[src/rtl/sd_pkg.sv]
// rtl/sd_pkg.sv - shared states, protocol constants and CRC helper for the SD sector writer
package sd_pkg;

    typedef enum logic [3:0] {
        ST_IDLE,
        ST_CMD,
        ST_R1,
        ST_GAP,
        ST_TOKEN,
        ST_DATA,
        ST_CRC,
        ST_DRESP,
        ST_BUSYW,
        ST_FIN,
        ST_ERR
    } wr_state_e;

    typedef enum logic [2:0] {
        ERR_NONE         = 3'd0,
        ERR_R1_TIMEOUT   = 3'd1,
        ERR_R1_NONZERO   = 3'd2,
        ERR_DATA_REJECT  = 3'd3,
        ERR_BUSY_TIMEOUT = 3'd4
    } err_code_e;

    localparam logic [7:0] CMD24_BYTE   = 8'h58;
    localparam logic [7:0] START_TOKEN  = 8'hFE;
    localparam logic [7:0] DRESP_ACCEPT = 8'h05;
    localparam logic [7:0] IDLE_BYTE    = 8'hFF;
    localparam int         SECTOR_BYTES = 512;

    // CRC-16-CCITT, poly 0x1021, one data byte folded in MSB first
    function automatic logic [15:0] crc16_ccitt_byte(input logic [15:0] crc, input logic [7:0] data);
        logic [15:0] c;
        c = crc ^ {data, 8'h00};
        for (int i = 0; i < 8; i++) begin
            c = c[15] ? ({c[14:0], 1'b0} ^ 16'h1021) : {c[14:0], 1'b0};
        end
        return c;
    endfunction

endpackage

[src/rtl/sd_sector_write_if.sv]
// rtl/sd_sector_write_if.sv - host control and sector byte stream of the SD sector writer
interface sd_sector_write_if;
    logic        start;
    logic [31:0] sector_addr;
    logic [7:0]  din;
    logic        din_valid;
    logic        din_ready;
    logic        busy;
    logic        done;
    logic        err;
    logic [2:0]  err_code;

    modport master (
        output start, sector_addr, din, din_valid,
        input  din_ready, busy, done, err, err_code
    );

    modport slave (
        input  start, sector_addr, din, din_valid,
        output din_ready, busy, done, err, err_code
    );
endinterface

[src/rtl/sd_spi_byte.sv]
// rtl/sd_spi_byte.sv - SPI mode-0 byte engine, MSB first, SD_clk idles low between bytes
module sd_spi_byte #(
    parameter int CLK_DIV = 2
) (
    input  logic       clk,
    input  logic       rst_n,
    input  logic       go_i,
    input  logic [7:0] tx_i,
    input  logic       miso_i,
    output logic [7:0] rx_o,
    output logic       byte_done_o,
    output logic       busy_o,
    output logic       sclk_o,
    output logic       mosi_o
);
    localparam int             DW       = (CLK_DIV > 1) ? $clog2(CLK_DIV) : 1;
    localparam logic [DW-1:0]  DIV_LAST = DW'(CLK_DIV - 1);

    logic          active_q;
    logic [DW-1:0] div_q;
    logic [2:0]    bit_q;
    logic          sclk_q;
    logic [7:0]    tx_q;
    logic [7:0]    rx_q;
    logic          done_q;

    always_ff @(posedge clk or negedge rst_n) begin
        if (!rst_n) begin
            active_q <= 1'b0;
            div_q    <= '0;
            bit_q    <= '0;
            sclk_q   <= 1'b0;
            tx_q     <= 8'hFF;
            rx_q     <= 8'h00;
            done_q   <= 1'b0;
        end else begin
            done_q <= 1'b0;
            if (!active_q) begin
                if (go_i) begin
                    active_q <= 1'b1;
                    tx_q     <= tx_i;
                    div_q    <= '0;
                    bit_q    <= '0;
                end
            end else if (div_q == DIV_LAST) begin
                div_q <= '0;
                if (!sclk_q) begin
                    // rising edge: capture MISO
                    sclk_q <= 1'b1;
                    rx_q   <= {rx_q[6:0], miso_i};
                end else begin
                    // falling edge: present the next MOSI bit
                    sclk_q <= 1'b0;
                    tx_q   <= {tx_q[6:0], 1'b1};
                    bit_q  <= bit_q + 3'd1;
                    if (bit_q == 3'd7) begin
                        active_q <= 1'b0;
                        done_q   <= 1'b1;
                    end
                end
            end else begin
                div_q <= div_q + DW'(1);
            end
        end
    end

    assign rx_o        = rx_q;
    assign byte_done_o = done_q;
    assign busy_o      = active_q;
    assign sclk_o      = sclk_q;
    assign mosi_o      = active_q ? tx_q[7] : 1'b1;

endmodule

[src/rtl/sd_sector_write.sv]
// rtl/sd_sector_write.sv - SPI-mode SD CMD24 single-block writer; SD_WR_CRC16_EN enables the data CRC
module sd_sector_write
    import sd_pkg::*;
#(
    parameter int CLK_DIV      = 2,
    parameter int RESP_TIMEOUT = 8,
    parameter int BUSY_TIMEOUT = 65535
) (
    input  logic               clk_50M,
    input  logic               reset_n,
    sd_sector_write_if.slave   host,
    output logic               SD_clk,
    output logic               SD_cs,
    output logic               SD_datain,
    input  logic               SD_dataout
);
    localparam logic [15:0] RESP_LAST = 16'(RESP_TIMEOUT - 1);
    localparam logic [15:0] BUSY_LAST = 16'(BUSY_TIMEOUT - 1);
    localparam logic [8:0]  DATA_LAST = 9'(SECTOR_BYTES - 1);

    wr_state_e   state_q, state_d;
    logic [15:0] cnt_q, cnt_d;
    logic [8:0]  byte_cnt_q, byte_cnt_d;
    logic [31:0] addr_q, addr_d;
    err_code_e   err_code_q, err_code_d;
    logic        done_q, done_d;
    logic        err_q, err_d;

    logic        go;
    logic [7:0]  tx_byte;
    logic [7:0]  rx_byte;
    logic        byte_done;
    logic        eng_busy;
    logic        engine_free;
    logic        din_ready;

    sd_spi_byte #(.CLK_DIV(CLK_DIV)) u_spi (
        .clk         (clk_50M),
        .rst_n       (reset_n),
        .go_i        (go),
        .tx_i        (tx_byte),
        .miso_i      (SD_dataout),
        .rx_o        (rx_byte),
        .byte_done_o (byte_done),
        .busy_o      (eng_busy),
        .sclk_o      (SD_clk),
        .mosi_o      (SD_datain)
    );

`ifdef SD_WR_CRC16_EN
    logic [15:0] crc_q;

    always_ff @(posedge clk_50M or negedge reset_n) begin
        if (!reset_n) begin
            crc_q <= 16'h0000;
        end else if (state_q == ST_IDLE) begin
            crc_q <= 16'h0000;
        end else if (state_q == ST_DATA && go) begin
            crc_q <= crc16_ccitt_byte(crc_q, host.din);
        end
    end
`endif

    always_ff @(posedge clk_50M or negedge reset_n) begin
        if (!reset_n) begin
            state_q    <= ST_IDLE;
            cnt_q      <= '0;
            byte_cnt_q <= '0;
            addr_q     <= '0;
            err_code_q <= ERR_NONE;
            done_q     <= 1'b0;
            err_q      <= 1'b0;
        end else begin
            state_q    <= state_d;
            cnt_q      <= cnt_d;
            byte_cnt_q <= byte_cnt_d;
            addr_q     <= addr_d;
            err_code_q <= err_code_d;
            done_q     <= done_d;
            err_q      <= err_d;
        end
    end

    // A new byte is only issued once the previous byte_done has been consumed
    assign engine_free = !eng_busy && !byte_done;

    always_comb begin
        state_d    = state_q;
        cnt_d      = cnt_q;
        byte_cnt_d = byte_cnt_q;
        addr_d     = addr_q;
        err_code_d = err_code_q;
        done_d     = 1'b0;
        err_d      = 1'b0;
        go         = 1'b0;
        tx_byte    = IDLE_BYTE;
        din_ready  = 1'b0;

        unique case (state_q)
            ST_IDLE: begin
                if (host.start && !done_q && !err_q) begin
                    addr_d     = host.sector_addr;
                    err_code_d = ERR_NONE;
                    state_d    = ST_CMD;
                end
            end
            ST_CMD: begin
                case (cnt_q[2:0])
                    3'd0:    tx_byte = CMD24_BYTE;
                    3'd1:    tx_byte = addr_q[31:24];
                    3'd2:    tx_byte = addr_q[23:16];
                    3'd3:    tx_byte = addr_q[15:8];
                    3'd4:    tx_byte = addr_q[7:0];
                    default: tx_byte = IDLE_BYTE;
                endcase
                go = engine_free;
                if (byte_done) begin
                    if (cnt_q == 16'd5) state_d = ST_R1;
                    else                cnt_d   = cnt_q + 16'd1;
                end
            end
            ST_R1: begin
                go = engine_free;
                if (byte_done) begin
                    if (!rx_byte[7]) begin
                        if (rx_byte == 8'h00) begin
                            state_d = ST_GAP;
                        end else begin
                            state_d    = ST_ERR;
                            err_code_d = ERR_R1_NONZERO;
                        end
                    end else if (cnt_q == RESP_LAST) begin
                        state_d    = ST_ERR;
                        err_code_d = ERR_R1_TIMEOUT;
                    end else begin
                        cnt_d = cnt_q + 16'd1;
                    end
                end
            end
            ST_GAP: begin
                go = engine_free;
                if (byte_done) state_d = ST_TOKEN;
            end
            ST_TOKEN: begin
                tx_byte = START_TOKEN;
                go      = engine_free;
                if (byte_done) begin
                    state_d    = ST_DATA;
                    byte_cnt_d = '0;
                end
            end
            ST_DATA: begin
                din_ready = engine_free;
                tx_byte   = host.din;
                go        = engine_free && host.din_valid;
                if (byte_done) begin
                    if (byte_cnt_q == DATA_LAST) state_d    = ST_CRC;
                    else                         byte_cnt_d = byte_cnt_q + 9'd1;
                end
            end
            ST_CRC: begin
`ifdef SD_WR_CRC16_EN
                tx_byte = cnt_q[0] ? crc_q[7:0] : crc_q[15:8];
`else
                tx_byte = IDLE_BYTE;
`endif
                go = engine_free;
                if (byte_done) begin
                    if (cnt_q == 16'd1) state_d = ST_DRESP;
                    else                cnt_d   = cnt_q + 16'd1;
                end
            end
            ST_DRESP: begin
                go = engine_free;
                if (byte_done) begin
                    // a token has the shape xxx0xxx1; any other byte is still idle bus
                    if (!rx_byte[4] && rx_byte[0]) begin
                        if (rx_byte[4:0] == DRESP_ACCEPT[4:0]) begin
                            state_d = ST_BUSYW;
                        end else begin
                            state_d    = ST_ERR;
                            err_code_d = ERR_DATA_REJECT;
                        end
                    end else if (cnt_q == RESP_LAST) begin
                        state_d    = ST_ERR;
                        err_code_d = ERR_DATA_REJECT;
                    end else begin
                        cnt_d = cnt_q + 16'd1;
                    end
                end
            end
            ST_BUSYW: begin
                go = engine_free;
                if (byte_done) begin
                    if (rx_byte == 8'hFF) begin
                        state_d = ST_FIN;
                    end else if (cnt_q == BUSY_LAST) begin
                        state_d    = ST_ERR;
                        err_code_d = ERR_BUSY_TIMEOUT;
                    end else begin
                        cnt_d = cnt_q + 16'd1;
                    end
                end
            end
            ST_FIN: begin
                go = engine_free;
                if (byte_done) begin
                    state_d = ST_IDLE;
                    done_d  = 1'b1;
                end
            end
            ST_ERR: begin
                go = engine_free;
                if (byte_done) begin
                    state_d = ST_IDLE;
                    err_d   = 1'b1;
                end
            end
            default: state_d = ST_IDLE;
        endcase

        if (state_d != state_q) cnt_d = '0;
    end

    assign SD_cs          = (state_q == ST_IDLE) || (state_q == ST_FIN) || (state_q == ST_ERR);
    assign host.din_ready = din_ready;
    assign host.busy      = (state_q != ST_IDLE);
    assign host.done      = done_q;
    assign host.err       = err_q;
    assign host.err_code  = err_code_q;

endmodule

[src/flat_wrapper.sv]
// flat-port wrapper written by rule: the top's interface ports become plain ports
module sd_sector_write_flat import sd_pkg::*;
#(
    parameter int CLK_DIV      = 2,
    parameter int RESP_TIMEOUT = 8,
    parameter int BUSY_TIMEOUT = 65535
)
  (clk_50M, reset_n, SD_clk, SD_cs, SD_datain, SD_dataout, host_start, host_sector_addr, host_din, host_din_valid, host_din_ready, host_busy, host_done, host_err, host_err_code);
  sd_sector_write_if host_i ();
  input  logic clk_50M;
  input  logic reset_n;
  output logic SD_clk;
  output logic SD_cs;
  output logic SD_datain;
  input  logic SD_dataout;
  input wire logic [$bits(host_i.start)-1:0] host_start;
  input wire logic [$bits(host_i.sector_addr)-1:0] host_sector_addr;
  input wire logic [$bits(host_i.din)-1:0] host_din;
  input wire logic [$bits(host_i.din_valid)-1:0] host_din_valid;
  output wire logic [$bits(host_i.din_ready)-1:0] host_din_ready;
  output wire logic [$bits(host_i.busy)-1:0] host_busy;
  output wire logic [$bits(host_i.done)-1:0] host_done;
  output wire logic [$bits(host_i.err)-1:0] host_err;
  output wire logic [$bits(host_i.err_code)-1:0] host_err_code;
  assign host_i.start = host_start;
  assign host_i.sector_addr = host_sector_addr;
  assign host_i.din = host_din;
  assign host_i.din_valid = host_din_valid;
  assign host_din_ready = host_i.din_ready;
  assign host_busy = host_i.busy;
  assign host_done = host_i.done;
  assign host_err = host_i.err;
  assign host_err_code = host_i.err_code;
  sd_sector_write #(.CLK_DIV(CLK_DIV), .RESP_TIMEOUT(RESP_TIMEOUT), .BUSY_TIMEOUT(BUSY_TIMEOUT)) u_core (.clk_50M(clk_50M), .reset_n(reset_n), .host(host_i), .SD_clk(SD_clk), .SD_cs(SD_cs), .SD_datain(SD_datain), .SD_dataout(SD_dataout));
endmodule
[config.mk]
export PLATFORM = ihp-sg13g2
export DESIGN_NAME = sd_sector_write_flat
export DESIGN_NICKNAME = d
export VERILOG_FILES = /design/src/rtl/sd_pkg.sv /design/src/rtl/sd_sector_write_if.sv /design/src/rtl/sd_spi_byte.sv /design/src/rtl/sd_sector_write.sv /design/src/flat_wrapper.sv
export SDC_FILE = /design/constraint.sdc
export NUM_CORES = 1
export LEC_CHECK = 0
export ABC_AREA = 1
export BUFFER_PORTS_ARGS = -buffer_cell sg13g2_buf_2
export CAP_MARGIN = 25
export CORE_MARGIN = 20
export CORE_UTILIZATION = 60
export DETAILED_ROUTE_END_ITERATION = 12
export HOLD_SLACK_MARGIN = 0.1
export PLACE_DENSITY = 0.9
export SYNTH_ARGS = -nofsm -noshare
export SYNTH_HDL_FRONTEND = slang
export SYNTH_HIERARCHICAL = 1
export SYNTH_SLANG_ARGS = --single-unit
[constraint.sdc]
create_clock -name clk_50M -period 4.8 [get_ports clk_50M]
set_input_delay 0.48 -clock clk_50M [delete_from_list [all_inputs] [get_ports clk_50M]]
set_output_delay 0.48 -clock clk_50M [all_outputs]
set_load 0.005 [all_outputs]
==> flow_metrics.py, run 1 <==
metrics = {
    "routing": {
        "drt-total-wl_mm": 17.8,
        "viasPerCell": 6.75,
        "top_layer": "Metal5",
        "wirelength_metal2_mm": 9.02,
        "drt_iter0_drc": 380,
        "detail_route.wl_per_cell_um": 25.8,
        "metal4_length_mm": 1.39,
        "ant_nets": 0,
        "vias": 4668,
        "wl_metal3_mm": 7.38,
        "drc": 0,
        "drt-pass1-iter-count": 5,
    },
    "global_route": {
        "grt_first_pass_wirelength_mm": 28.5,
        "grt_usage_pct": 9.19,
        "grt_max_degree": 17,
        "grt_antenna_before_repair": 0,
        "grt_overflow": 0,
        "grt_pass1_vias": 4429,
    },
    "clocking": {
        "cts_hold_buf": 0,
        "ctsResizeCount": 0,
        "cts-root-buf": "buf_4",
        "cts_sinks": 89,
        "htreeDepth": 4,
        "cts_tree": "done",
        "clockBufferDepth": 2,
        "numCtsBuffers": 17,
        "worstSkewPairLatency_ns": 0.34,
        "clkTransAtPathRegs_ns": 0.04,
        "cts_setup_buffers": 0,
    },
    "run_status": {
        "status": "complete, but fails checks",
        "violations": "max-fanout violations",
    },
    "sta": {
        "drv_fanout": 1,
        "setup-violations-final": 0,
        "timing.final.crit_share_pct": 46.7,
        "hold_ws_ns": 0.290,
        "fmax_mhz": 446,
        "report.final.slew_viol_count": 0,
        "worst_pin_slew_ns": 0.357,
        "setup_tns_ns": 0,
        "skew_ns": 0.00488,
        "rsz0062_at_grt": "false",
        "hold_viol_final": 0,
        "relSlewSlack_pct": 85.8,
        "min_period_ns": 2.24,
    },
    "synth": {
        "synthTopCellsByArea": "dfrbpq_1 (47%), mux2_1 (7.7%), nand2_1 (6.5%), nand3_1 (4.6%), nor2_1 (4.2%)",
        "synth_top_area_share_pct": 47.2,
        "ys.warnings.count": 5,
        "synth.cell_area_mm2": 0.00924,
        "syn_avg_cell_area_um2": 15.5,
        "synth_top_flop_cell": "dfrbpq_1",
        "ys_seq_area_share_pct": 47.2,
        "yosysTopAreaCell": "dfrbpq_1",
        "syn-num-nets": 642,
        "syn-instance-count": 597,
        "synth-seq-cells": 89,
        "yosysUniqueCellTypes": 31,
    },
    "worst_setup_path": {
        "worstPathMaxFanout": 7,
        "cp-start-kind": "flip-flop",
        "cp.arrival_ns": 2.47,
        "cp_slowest_cell": "nand3_1",
        "reg2reg_slack_ns": 2.56,
        "path_delay_family": "simple AND/OR/NAND/NOR gates",
        "path_common_cell": "nand2_1",
        "critPathRequiredTime_ns": 5.02,
        "slowest_delay_ns": 0.26,
        "cp-end-kind": "flip-flop",
        "crit_buf_inv": 3,
        "crit_chain": "buf_1 -> nor2_1 -> inv_1 -> nor2_1 -> nand2_1 -> nand2_1 -> a21oi_1 -> nand2_2 -> nor3_2 -> xnor2_1 -> nand3_1 -> nand2_2 -> buf_1 -> nand2_1 -> nand2_1",
        "path_class": "flip-flop to flip-flop",
    },
    "final_layout": {
        "diodes": 0,
        "area_growth_pct": 9.80,
        "fin_nets": 732,
        "drive_above_1_share_pct": 18.4,
    },
    "run": {
        "cap_violations": 0,
    },
    "floorplan": {
        "num_rows": 32,
        "core_mm2": 0.0150,
        "start_util_pct": 61.7,
        "fp.dieH_um": 164,
        "tap_cells": 0,
        "die_w_um": 164,
        "io_pins": 55,
        "die-area_mm2": 0.0269,
    },
    "placed_design": {
        "dp_hpwl_mm": 13.8,
        "gp_congestion": 0.557,
        "io_buffers": 54,
    },
    "power_and_ir_drop": {
        "ir_drop_mv": 2.47,
        "p_leak_nw": 368,
        "p_per_area_mw_per_mm2": 144,
    },
    "min_path": {
        "hp-class": "flip-flop to flip-flop",
    },
}
-- sequential cells by signal, summed over array words and instances (netlist names), 3 cells and up --
name / cells
u_core/addr_q: 32
u_core/byte_cnt_q: 9
u_core/cnt_q: 16
u_core/host.err_code: 3
u_core/state_q: 4
u_core/u_spi/bit_q: 3
u_core/u_spi/rx_o: 8
u_core/u_spi/tx_q: 8
-- area by class of cell --
| type | instances | area [um2] |
|---|---|---|
| clock inverters | 7 | 38.1 |
| flip-flops and latches | 89 | 4360 |
| inverters | 67 | 392 |
| fillers | 675 | 4830 |
| multi-input cells | 419 | 4190 |
| clock buffers | 17 | 392 |
| repair buffers | 93 | 773 |
-- routing by layer --
metal / vias up / track usage [%]
Metal1: 2239 / -
Metal2: 2130 / 24.5
Metal3: 293 / 13.4
Metal4: 6 / 0.205
Metal5: - / 0
-- worst register-to-register path, delay by kind of cell (launching register included) --
| family | cells | stage delay [ns] |
|---|---|---|
| AND/OR/NAND/NOR | 10 | 1.22 |
| XOR/XNOR | 1 | 0.13 |
| AO/OA/AOI/OAI | 1 | 0.11 |
| buffers and inverters | 3 | 0.46 |
| flip-flops | 1 | 0.21 |
-- path summary, 6_finish.rpt --
kind	from	end	depth (start not counted)
setup / recovery	u_core/state_q[0]	u_core/cnt_q[7]	15
hold / removal	u_core/u_spi/bit_q[2]	u_core/u_spi/bit_q[2]	2
setup reg to reg	u_core/state_q[0]	u_core/cnt_q[7]	15
hold reg to reg	u_core/u_spi/bit_q[2]	u_core/u_spi/bit_q[2]	2
max in group asynchronous	reset_n	u_core/addr_q[24]	4
min in group asynchronous	reset_n	u_core/byte_cnt_q[3]	1
-- synth_stat cells (2+ instances only) --
cell and number:
buf_2 5, dfrbpq_1 89, mux2_1 39, nor2b_1 2, nor2_1 53, nor4_1 4
and2_1 3, nor2_2 8, buf_4 2, inv_1 58, o21ai_1 25, inv_2 6
nor3_1 25, nand2_1 83, nor3_2 3, xnor2_1 14, nand2b_1 11, a21oi_1 38
nand3_1 47, buf_8 7, nand4_1 5, a21o_1 2, a221oi_1 8, a22oi_1 9
buf_1 8, inv_4 3, nand3b_1 3, nand2_2 34
-- placed cells by master, fill, tap and decap left out --
master / instances
buf_8: 16
a221oi_1: 8
nor2b_1: 2
inv_4: 3
nor2_1: 53
o21ai_1: 25
a22oi_1: 9
xor2_1: 1
a21o_1: 2
nand4_1: 5
a21oi_1: 38
nor4_1: 4
nor3_2: 3
and2_1: 3
dfrbpq_1: 89
inv_1: 65
nand3_1: 47
buf_2: 54
nand2_2: 34
xnor2_1: 14
buf_1: 39
nand2_1: 83
nor3_1: 25
inv_2: 6
a21oi_2: 1
nor2b_2: 1
mux2_1: 39
nor2_2: 8
nand2b_1: 11
buf_4: 1
nand3b_1: 3
-- power by group --
group,switching [mW],internal [mW]
clock network,0.190,0.256
registers,0.00243,0.987
logic,0.0168,0.0133
-- cells by family (layout without fill, tap and decap cells) --
family,count (synthesis),count (layout),synth area share [%]
AND/OR/NAND/NOR,282,282,26.4
flip-flops,89,89,47.2
buffers and inverters,89,184,7.46
AO/OA/AOI/OAI,83,83,8.93
multiplexers,39,39,7.66
XOR/XNOR,15,15,2.36
-- per-stage QoR --
step                      worst slack, ns  util, %  area (um2)  instances  total power, mW
after floorplan                      3.14        -        9240        597             1.00
after global placement               2.75     64.9        9720        668             1.03
after detailed placement             2.62     64.9        9720        668             1.03
after CTS                            2.60     67.7       10100        692             1.47
after global routing                 2.40     67.7       10100        692             1.50
final                                2.56     67.7       10100        692             1.47
(Power assumes the default switching activity.)
==> inputs of run 2 (changes only) <==
--- a/config.mk
+++ b/config.mk
@@ -9,10 +9,10 @@
 export BUFFER_PORTS_ARGS = -buffer_cell sg13g2_buf_2
 export CAP_MARGIN = 25
 export CORE_MARGIN = 20
-export CORE_UTILIZATION = 60
+export CORE_UTILIZATION = 54
 export DETAILED_ROUTE_END_ITERATION = 12
 export HOLD_SLACK_MARGIN = 0.1
-export PLACE_DENSITY = 0.9
+export PLACE_DENSITY = 0.86
 export SYNTH_ARGS = -nofsm -noshare
 export SYNTH_HDL_FRONTEND = slang
 export SYNTH_HIERARCHICAL = 1
==> constraint.sdc (replaced) <==
create_clock -name clk_50M -period 1.9 [get_ports clk_50M]
set_input_delay 0.19 -clock clk_50M [delete_from_list [all_inputs] [get_ports clk_50M]]
set_output_delay 0.19 -clock clk_50M [all_outputs]
set_load 0.005 [all_outputs]
==> run 2 against run 1 <==
Net effect: the flow still finishes with violations (max-fanout violations); die area grew 8.4%; combinational power grew to 4.1 times the previous value; first-iteration DRC count is 17% higher; fmax up 24%; non-clock buffer count up 66; core utilization up 0.11 points; largest power group unchanged; register-to-register slack lost 2.5 ns; clock skew is 0.0026 ns higher; highest routed layer unchanged; flip-flop and latch count unchanged; power increased to 2.6 times the previous value.
==> flow_metrics.py, run 2 (synthesis gave the netlist of run 1 again) <==
metrics = {
    "global_route": {
        "grt_antenna_before_repair": 0,
        "grt_first_pass_wirelength_mm": 30.1,
        "busiest_layer": "Metal2",
        "grt_overflow": 0,
        "grt.metal4_usage_pct": 0,
        "metal2_usage_pct": 25.0,
        "use_metal3_pct": 12.7,
        "grt_max_degree": 17,
        "grt_usage_pct": 9.07,
        "grt_pass1_vias": 4692,
    },
    "routing": {
        "detail_route.wl_per_cell_um": 25.9,
        "drt-total-wl_mm": 19.7,
        "drc": 0,
        "drt-pass1-iter-count": 7,
        "vias": 4874,
        "ant_nets": 0,
        "drt_iter0_drc": 446,
        "viasPerCell": 6.43,
    },
    "sta": {
        "finalWorstSetupSlack_ns": 0.0902,
        "skew_ns": 0.00749,
        "timing.final.crit_share_pct": 95.3,
        "fmax_mhz": 553,
        "relSlewSlack_pct": 87.4,
        "drv_fanout": 1,
        "report.final.slew_viol_count": 0,
        "worst_pin_slew_ns": 0.316,
        "setup-violations-final": 0,
        "hold_viol_final": 0,
        "min_period_ns": 1.81,
    },
    "floorplan": {
        "num_rows": 33,
        "io_pins": 55,
        "start_util_pct": 56.7,
        "die_w_um": 171,
        "fp.dieH_um": 171,
        "core_mm2": 0.0163,
        "tap_cells": 0,
        "die-area_mm2": 0.0292,
    },
    "power_and_ir_drop": {
        "p_comb_share_pct": 3.3,
        "power_frac_seq_pct": 66.5,
        "clockPowerShare_pct": 30.2,
        "swShare_pct": 14.6,
        "ir_drop_mv": 3.65,
        "p_per_area_mw_per_mm2": 340,
        "p_leak_nw": 407,
        "internal_power_mw": 3.21,
        "p_total_mw": 3.76,
        "switching_power_mw": 0.548,
    },
    "placed_design": {
        "pre_cts_slack_ns": 0.0324,
        "io_buffers": 54,
        "dp_hpwl_mm": 14.0,
        "place_inst": 685,
        "dpl_cell_area_mm2": 0.00987,
        "gp_congestion": 0.565,
    },
    "run_status": {
        "violations": "max-fanout violations",
        "status": "complete, but fails checks",
    },
    "min_path": {
        "hp-class": "primary input to flip-flop",
        "min_to": "u_core/u_spi/tx_q[3]",
        "hp-start": "host_din[3]",
        "min_path_cells": 6,
    },
    "clocking": {
        "htreeDepth": 4,
        "clkTransAtPathRegs_ns": 0.03,
        "cts_sinks": 89,
        "cts-root-buf": "buf_4",
        "numCtsBuffers": 17,
        "clockBufferDepth": 2,
        "cts_tree": "done",
        "worstSkewPairLatency_ns": 0.34,
    },
    "final_layout": {
        "mostFrequentLayoutCells": "nand2_1 (79), dfrbpq_1 (77), inv_1 (64), buf_2 (61), buf_1 (60)",
        "drive_above_1_share_pct": 21.0,
        "fin_nets": 798,
        "diodes": 0,
        "final_cells": 758,
        "final_core_util_pct": 67.8,
        "biggestRegsByFlops": "u_core/addr_q: 32 flops, u_core/cnt_q: 16 flops, u_core/byte_cnt_q: 9 flops",
        "fin_area_mm2": 0.0110,
        "area_growth_pct": 19.6,
        "final_common_cell": "nand2_1",
        "largest_reg_flops": 32,
        "largest_register": "u_core/addr_q",
    },
    "worst_setup_path": {
        "cp-end-kind": "flip-flop",
        "path_common_cell": "nand2_2",
        "crit_chain": "nand3_1 -> nor2_2 -> nand3_1 -> nor3_2 -> nand3_1 -> nand2_1 -> nand2_2 -> nand2_1 -> nand2_2 -> inv_2 -> nor2_1 -> nand3_1 -> nand2_2 -> buf_2 -> nand2_2 -> nand2_2",
        "r2r-end": "u_core/cnt_q[12]",
        "cp.arrival_ns": 2.03,
        "cp-start-kind": "flip-flop",
        "r2r_cells": 16,
        "critPathRequiredTime_ns": 2.12,
        "slowest_delay_ns": 0.20,
        "path_class": "flip-flop to flip-flop",
        "cp_slowest_cell": "dfrbpq_1",
        "r2r-start": "u_core/byte_cnt_q[1]",
        "worstPathMaxFanout": 4,
        "reg2reg_slack_ns": 0.09,
    },
    "run": {
        "cap_violations": 0,
    },
}
-- run 2: metal layers --
metal | routed length [um] | share of wire (%)
Metal4 | 1040 | 5.3
Metal2 | 10700 | 55
Metal3 | 7870 | 40
Metal5 | 17 | 0.086
-- run 2: how the worst max path moves through the flow --
| stage | from | endpoint | slack, ns |
|---|---|---|---|
| floorplan | u_core/byte_cnt_q[0] | u_core/cnt_q[13] | 0.32 |
| global placement | u_core/state_q[3] | u_core/cnt_q[5] | 0.13 |
| detailed placement | u_core/state_q[3] | u_core/cnt_q[1] | 0.03 |
| CTS | u_core/state_q[3] | u_core/cnt_q[1] | 0.003 |
| global route | u_core/byte_cnt_q[1] | u_core/cnt_q[4] | -0.05 |
| finish | u_core/byte_cnt_q[1] | u_core/cnt_q[12] | 0.09 |
-- run 2: critical path: cells and delay by family (launching register included) --
family	cells	cell delay [ns]
simple gates	14	1.32
buf+inv	2	0.17
flops	1	0.20
-- run 2: per-stage QoR --
stage,hold WS [ns],TNS [ns]
final,0.196,0
after global placement,0.274,0
after CTS,0.175,0
after floorplan,0.265,0
after detailed placement,0.278,0
after global routing,0.210,-0.526
-- run 2: repair_timing --
item,in CTS,in global routing
gates resized for setup,0,27
setup endpoints to repair,0,36
setup buffers,0,15
hold buffers,34,0
endpoints found under the hold margin,35,0
-- run 2: power by group through the flow --
stage          clock network (mW)  registers (mW)  logic [mW]
6_report                     1.14            2.50       0.124
5_1_grt                      1.21            2.50       0.132
4_1_cts                      1.14            2.50       0.121
3_5_place_dp                    0            2.53      0.0773
3_3_place_gp                    0            2.52      0.0744
2_1_floorplan                   0            2.53      0.0115
-- run 2: layout make-up --
class / count / area (um2)
clock buffers: 17 / 392
clock inverters: 7 / 38.1
fillers: 755 / 5240
inverters: 67 / 394
multi-input cells: 419 / 4220
flip-flops and latches: 89 / 4380
repair buffers: 159 / 1620
==> inputs of run 3 (changes only) <==
--- a/config.mk
+++ b/config.mk
@@ -8,7 +8,7 @@
 export ABC_AREA = 1
 export BUFFER_PORTS_ARGS = -buffer_cell sg13g2_buf_2
 export CAP_MARGIN = 25
-export CORE_MARGIN = 20
+export CORE_MARGIN = 25
 export CORE_UTILIZATION = 54
 export DETAILED_ROUTE_END_ITERATION = 12
 export HOLD_SLACK_MARGIN = 0.1
==> run 3 against run 2 <==
Net effect: the run still ends with max-fanout violations unresolved; die area rose by 12%; sequential share of layout area hardly changed; clock skew decreased by 0.00067 ns; largest cell class unchanged; highest routed layer unchanged.
==> flow_metrics.py, run 3 (synthesis gave the netlist of run 1 again) <==
metrics = {
    "run_status": {
        "status": "complete, but fails checks",
        "violations": "max-fanout violations",
    },
    "power_and_ir_drop": {
        "ir_drop_mv": 4.48,
        "p_per_area_mw_per_mm2": 341,
        "p_leak_nw": 436,
    },
    "final_layout": {
        "fin_area_mm2": 0.0110,
        "n_fill_cell": 771,
        "biggestRegsByFlops": "u_core/addr_q: 32 flops, u_core/cnt_q: 16 flops, u_core/byte_cnt_q: 9 flops",
        "final_cells": 760,
        "register_area_mm2": 0.00437,
        "largest_reg_flops": 32,
        "area_growth_pct": 19.4,
        "fin_nets": 800,
        "multi_input_area_mm2": 0.00421,
        "mostFrequentLayoutCells": "nand2_1 (82), dfrbpq_1 (82), inv_1 (64), buf_1 (64), buf_2 (58)",
        "diodes": 0,
        "largest_register": "u_core/addr_q",
        "drive_above_1_share_pct": 19.3,
    },
    "global_route": {
        "grt_overflow": 0,
        "grt_usage_pct": 8.22,
        "grt_first_pass_wirelength_mm": 31.6,
        "grt_antenna_before_repair": 0,
        "grt_pass1_vias": 4745,
        "grt_max_degree": 17,
    },
    "placed_design": {
        "io_buffers": 54,
        "place_inst": 688,
        "gp_congestion": 0.531,
        "dpl_cell_area_mm2": 0.00988,
        "dp_hpwl_mm": 13.8,
        "pre_cts_slack_ns": -0.0781,
    },
    "routing": {
        "drt-pass1-iter-count": 4,
        "viasPerCell": 6.55,
        "drt_iter0_drc": 446,
        "drt-total-wl_mm": 20.1,
        "vias": 4977,
        "metal4_length_mm": 1.61,
        "wirelength_metal2_mm": 10.5,
        "wl_metal3_mm": 8.05,
        "detail_route.wl_per_cell_um": 26.5,
        "drc": 0,
        "ant_nets": 0,
    },
    "sta": {
        "setup-violations-final": 0,
        "timing.final.crit_share_pct": 96.5,
        "drv_fanout": 1,
        "worst_pin_slew_ns": 0.363,
        "finalWorstSetupSlack_ns": 0.0659,
        "report.final.slew_viol_count": 0,
        "min_period_ns": 1.83,
        "fmax_mhz": 545,
        "skew_ns": 0.00682,
        "relSlewSlack_pct": 85.5,
        "setup_tns_ns": 0,
        "hold_viol_final": 0,
    },
    "clocking": {
        "cts_sinks": 89,
        "cts_tree": "done",
        "numCtsBuffers": 17,
        "clockBufferDepth": 2,
        "cts-root-buf": "buf_4",
        "clkTransAtPathRegs_ns": 0.04,
        "htreeDepth": 4,
        "worstSkewPairLatency_ns": 0.34,
    },
    "min_path": {
        "hp-class": "primary input to flip-flop",
    },
    "worst_setup_path": {
        "worstPathMaxFanout": 5,
        "cp-start-kind": "flip-flop",
        "critPathRequiredTime_ns": 2.12,
        "slowest_delay_ns": 0.24,
        "path_common_cell": "nand2_2",
        "path_delay_family": "simple AND/OR/NAND/NOR gates",
        "path_class": "flip-flop to flip-flop",
        "crit_buf_inv": 3,
        "cp.arrival_ns": 2.06,
        "cp-end-kind": "flip-flop",
        "crit_chain": "nand2_2 -> nor2_2 -> nand3_1 -> buf_4 -> nand2_2 -> nand2_1 -> nand2_2 -> nand2_2 -> nor3_2 -> xnor2_1 -> buf_1 -> buf_1 -> nor3_1 -> nand3_1 -> nand2_1",
        "cp_slowest_cell": "dfrbpq_1",
    },
    "floorplan": {
        "core_mm2": 0.0167,
        "io_pins": 55,
        "fp.dieH_um": 181,
        "num_rows": 34,
        "tap_cells": 0,
        "start_util_pct": 55.3,
        "die-area_mm2": 0.0327,
        "die_w_um": 181,
    },
    "run": {
        "cap_violations": 0,
    },
}
==> run 3: changes by cell type in the layout (fill, tap and decap cells not counted), sizes merged <==
cell	before	now
buf	142	144
==> run 3: path summary, 6_finish.rpt <==
path | from | end | slack [ns] | cells after the start
worst max register to register | u_core/cnt_q[0] | u_core/cnt_q[3] | 0.07 | 15
max in group asynchronous | reset_n | u_core/addr_q[25] | 0.87 | 4
worst max-delay path | u_core/cnt_q[0] | u_core/cnt_q[3] | 0.07 | 15
min in group asynchronous | reset_n | u_core/cnt_q[7] | 0.47 | 2
worst min register to register | u_core/u_spi/bit_q[2] | u_core/u_spi/bit_q[2] | 0.30 | 2
worst min-delay path | host_din[0] | u_core/u_spi/tx_q[0] | 0.18 | 4
==> run 3: worst register-to-register path, stage delays in order (launching register included) <==
cell and delay [ns]:
dfrbpq_1 0.24, nand2_2 0.12, nor2_2 0.11, nand3_1 0.11, buf_4 0.11, nand2_2 0.05
nand2_1 0.07, nand2_2 0.05, nand2_2 0.06, nor3_2 0.16, xnor2_1 0.13, buf_1 0.10
buf_1 0.12, nor3_1 0.15, nand3_1 0.10, nand2_1 0.05
==> run 3: cell type report <==
cell class | count | area share, %
Timing Repair Buffer | 161 | 14.8
Multi-Input combinational cell | 419 | 38.1
Clock inverter | 7 | 0.345
Inverter | 67 | 3.57
Sequential cell | 89 | 39.6
Clock buffer | 17 | 3.55
==> run 3: metal layers <==
layer | global-route usage, % | vias to the layer above | part of all wire [%]
Metal1 | - | 2379 | -
Metal3 | 11.4 | 306 | 40
Metal4 | 0.310 | 5 | 8.0
Metal2 | 22.5 | 2287 | 52
Metal5 | 0 | - | 0.10
==> run 3: what timing repair did <==
item | 4_1_cts | 5_1_grt
pin swaps | 1 | 12
endpoints found under the setup margin | 11 | 16
hold endpoints to repair | 33 | 3
hold buffers | 33 | 1
gates resized for setup | 0 | 17
setup buffers | 3 | 11
==> run 3: where the power goes <==
| group | switching [mW] | internal [mW] |
|---|---|---|
| sequential | 0.00585 | 2.49 |
| combinational | 0.0514 | 0.0722 |
| clock | 0.487 | 0.646 |
| total | 0.545 | 3.21 |
==> run 3: through the flow <==
step           power [mW]  utilization [%]  hold WS [ns]
4_1_cts              3.76             65.1         0.107
3_3_place_gp         2.60             59.1         0.280
3_5_place_dp         2.60             59.1         0.286
6_report             3.76             66.0         0.185
2_1_floorplan        2.54                -         0.265
5_1_grt              3.85             66.0         0.178
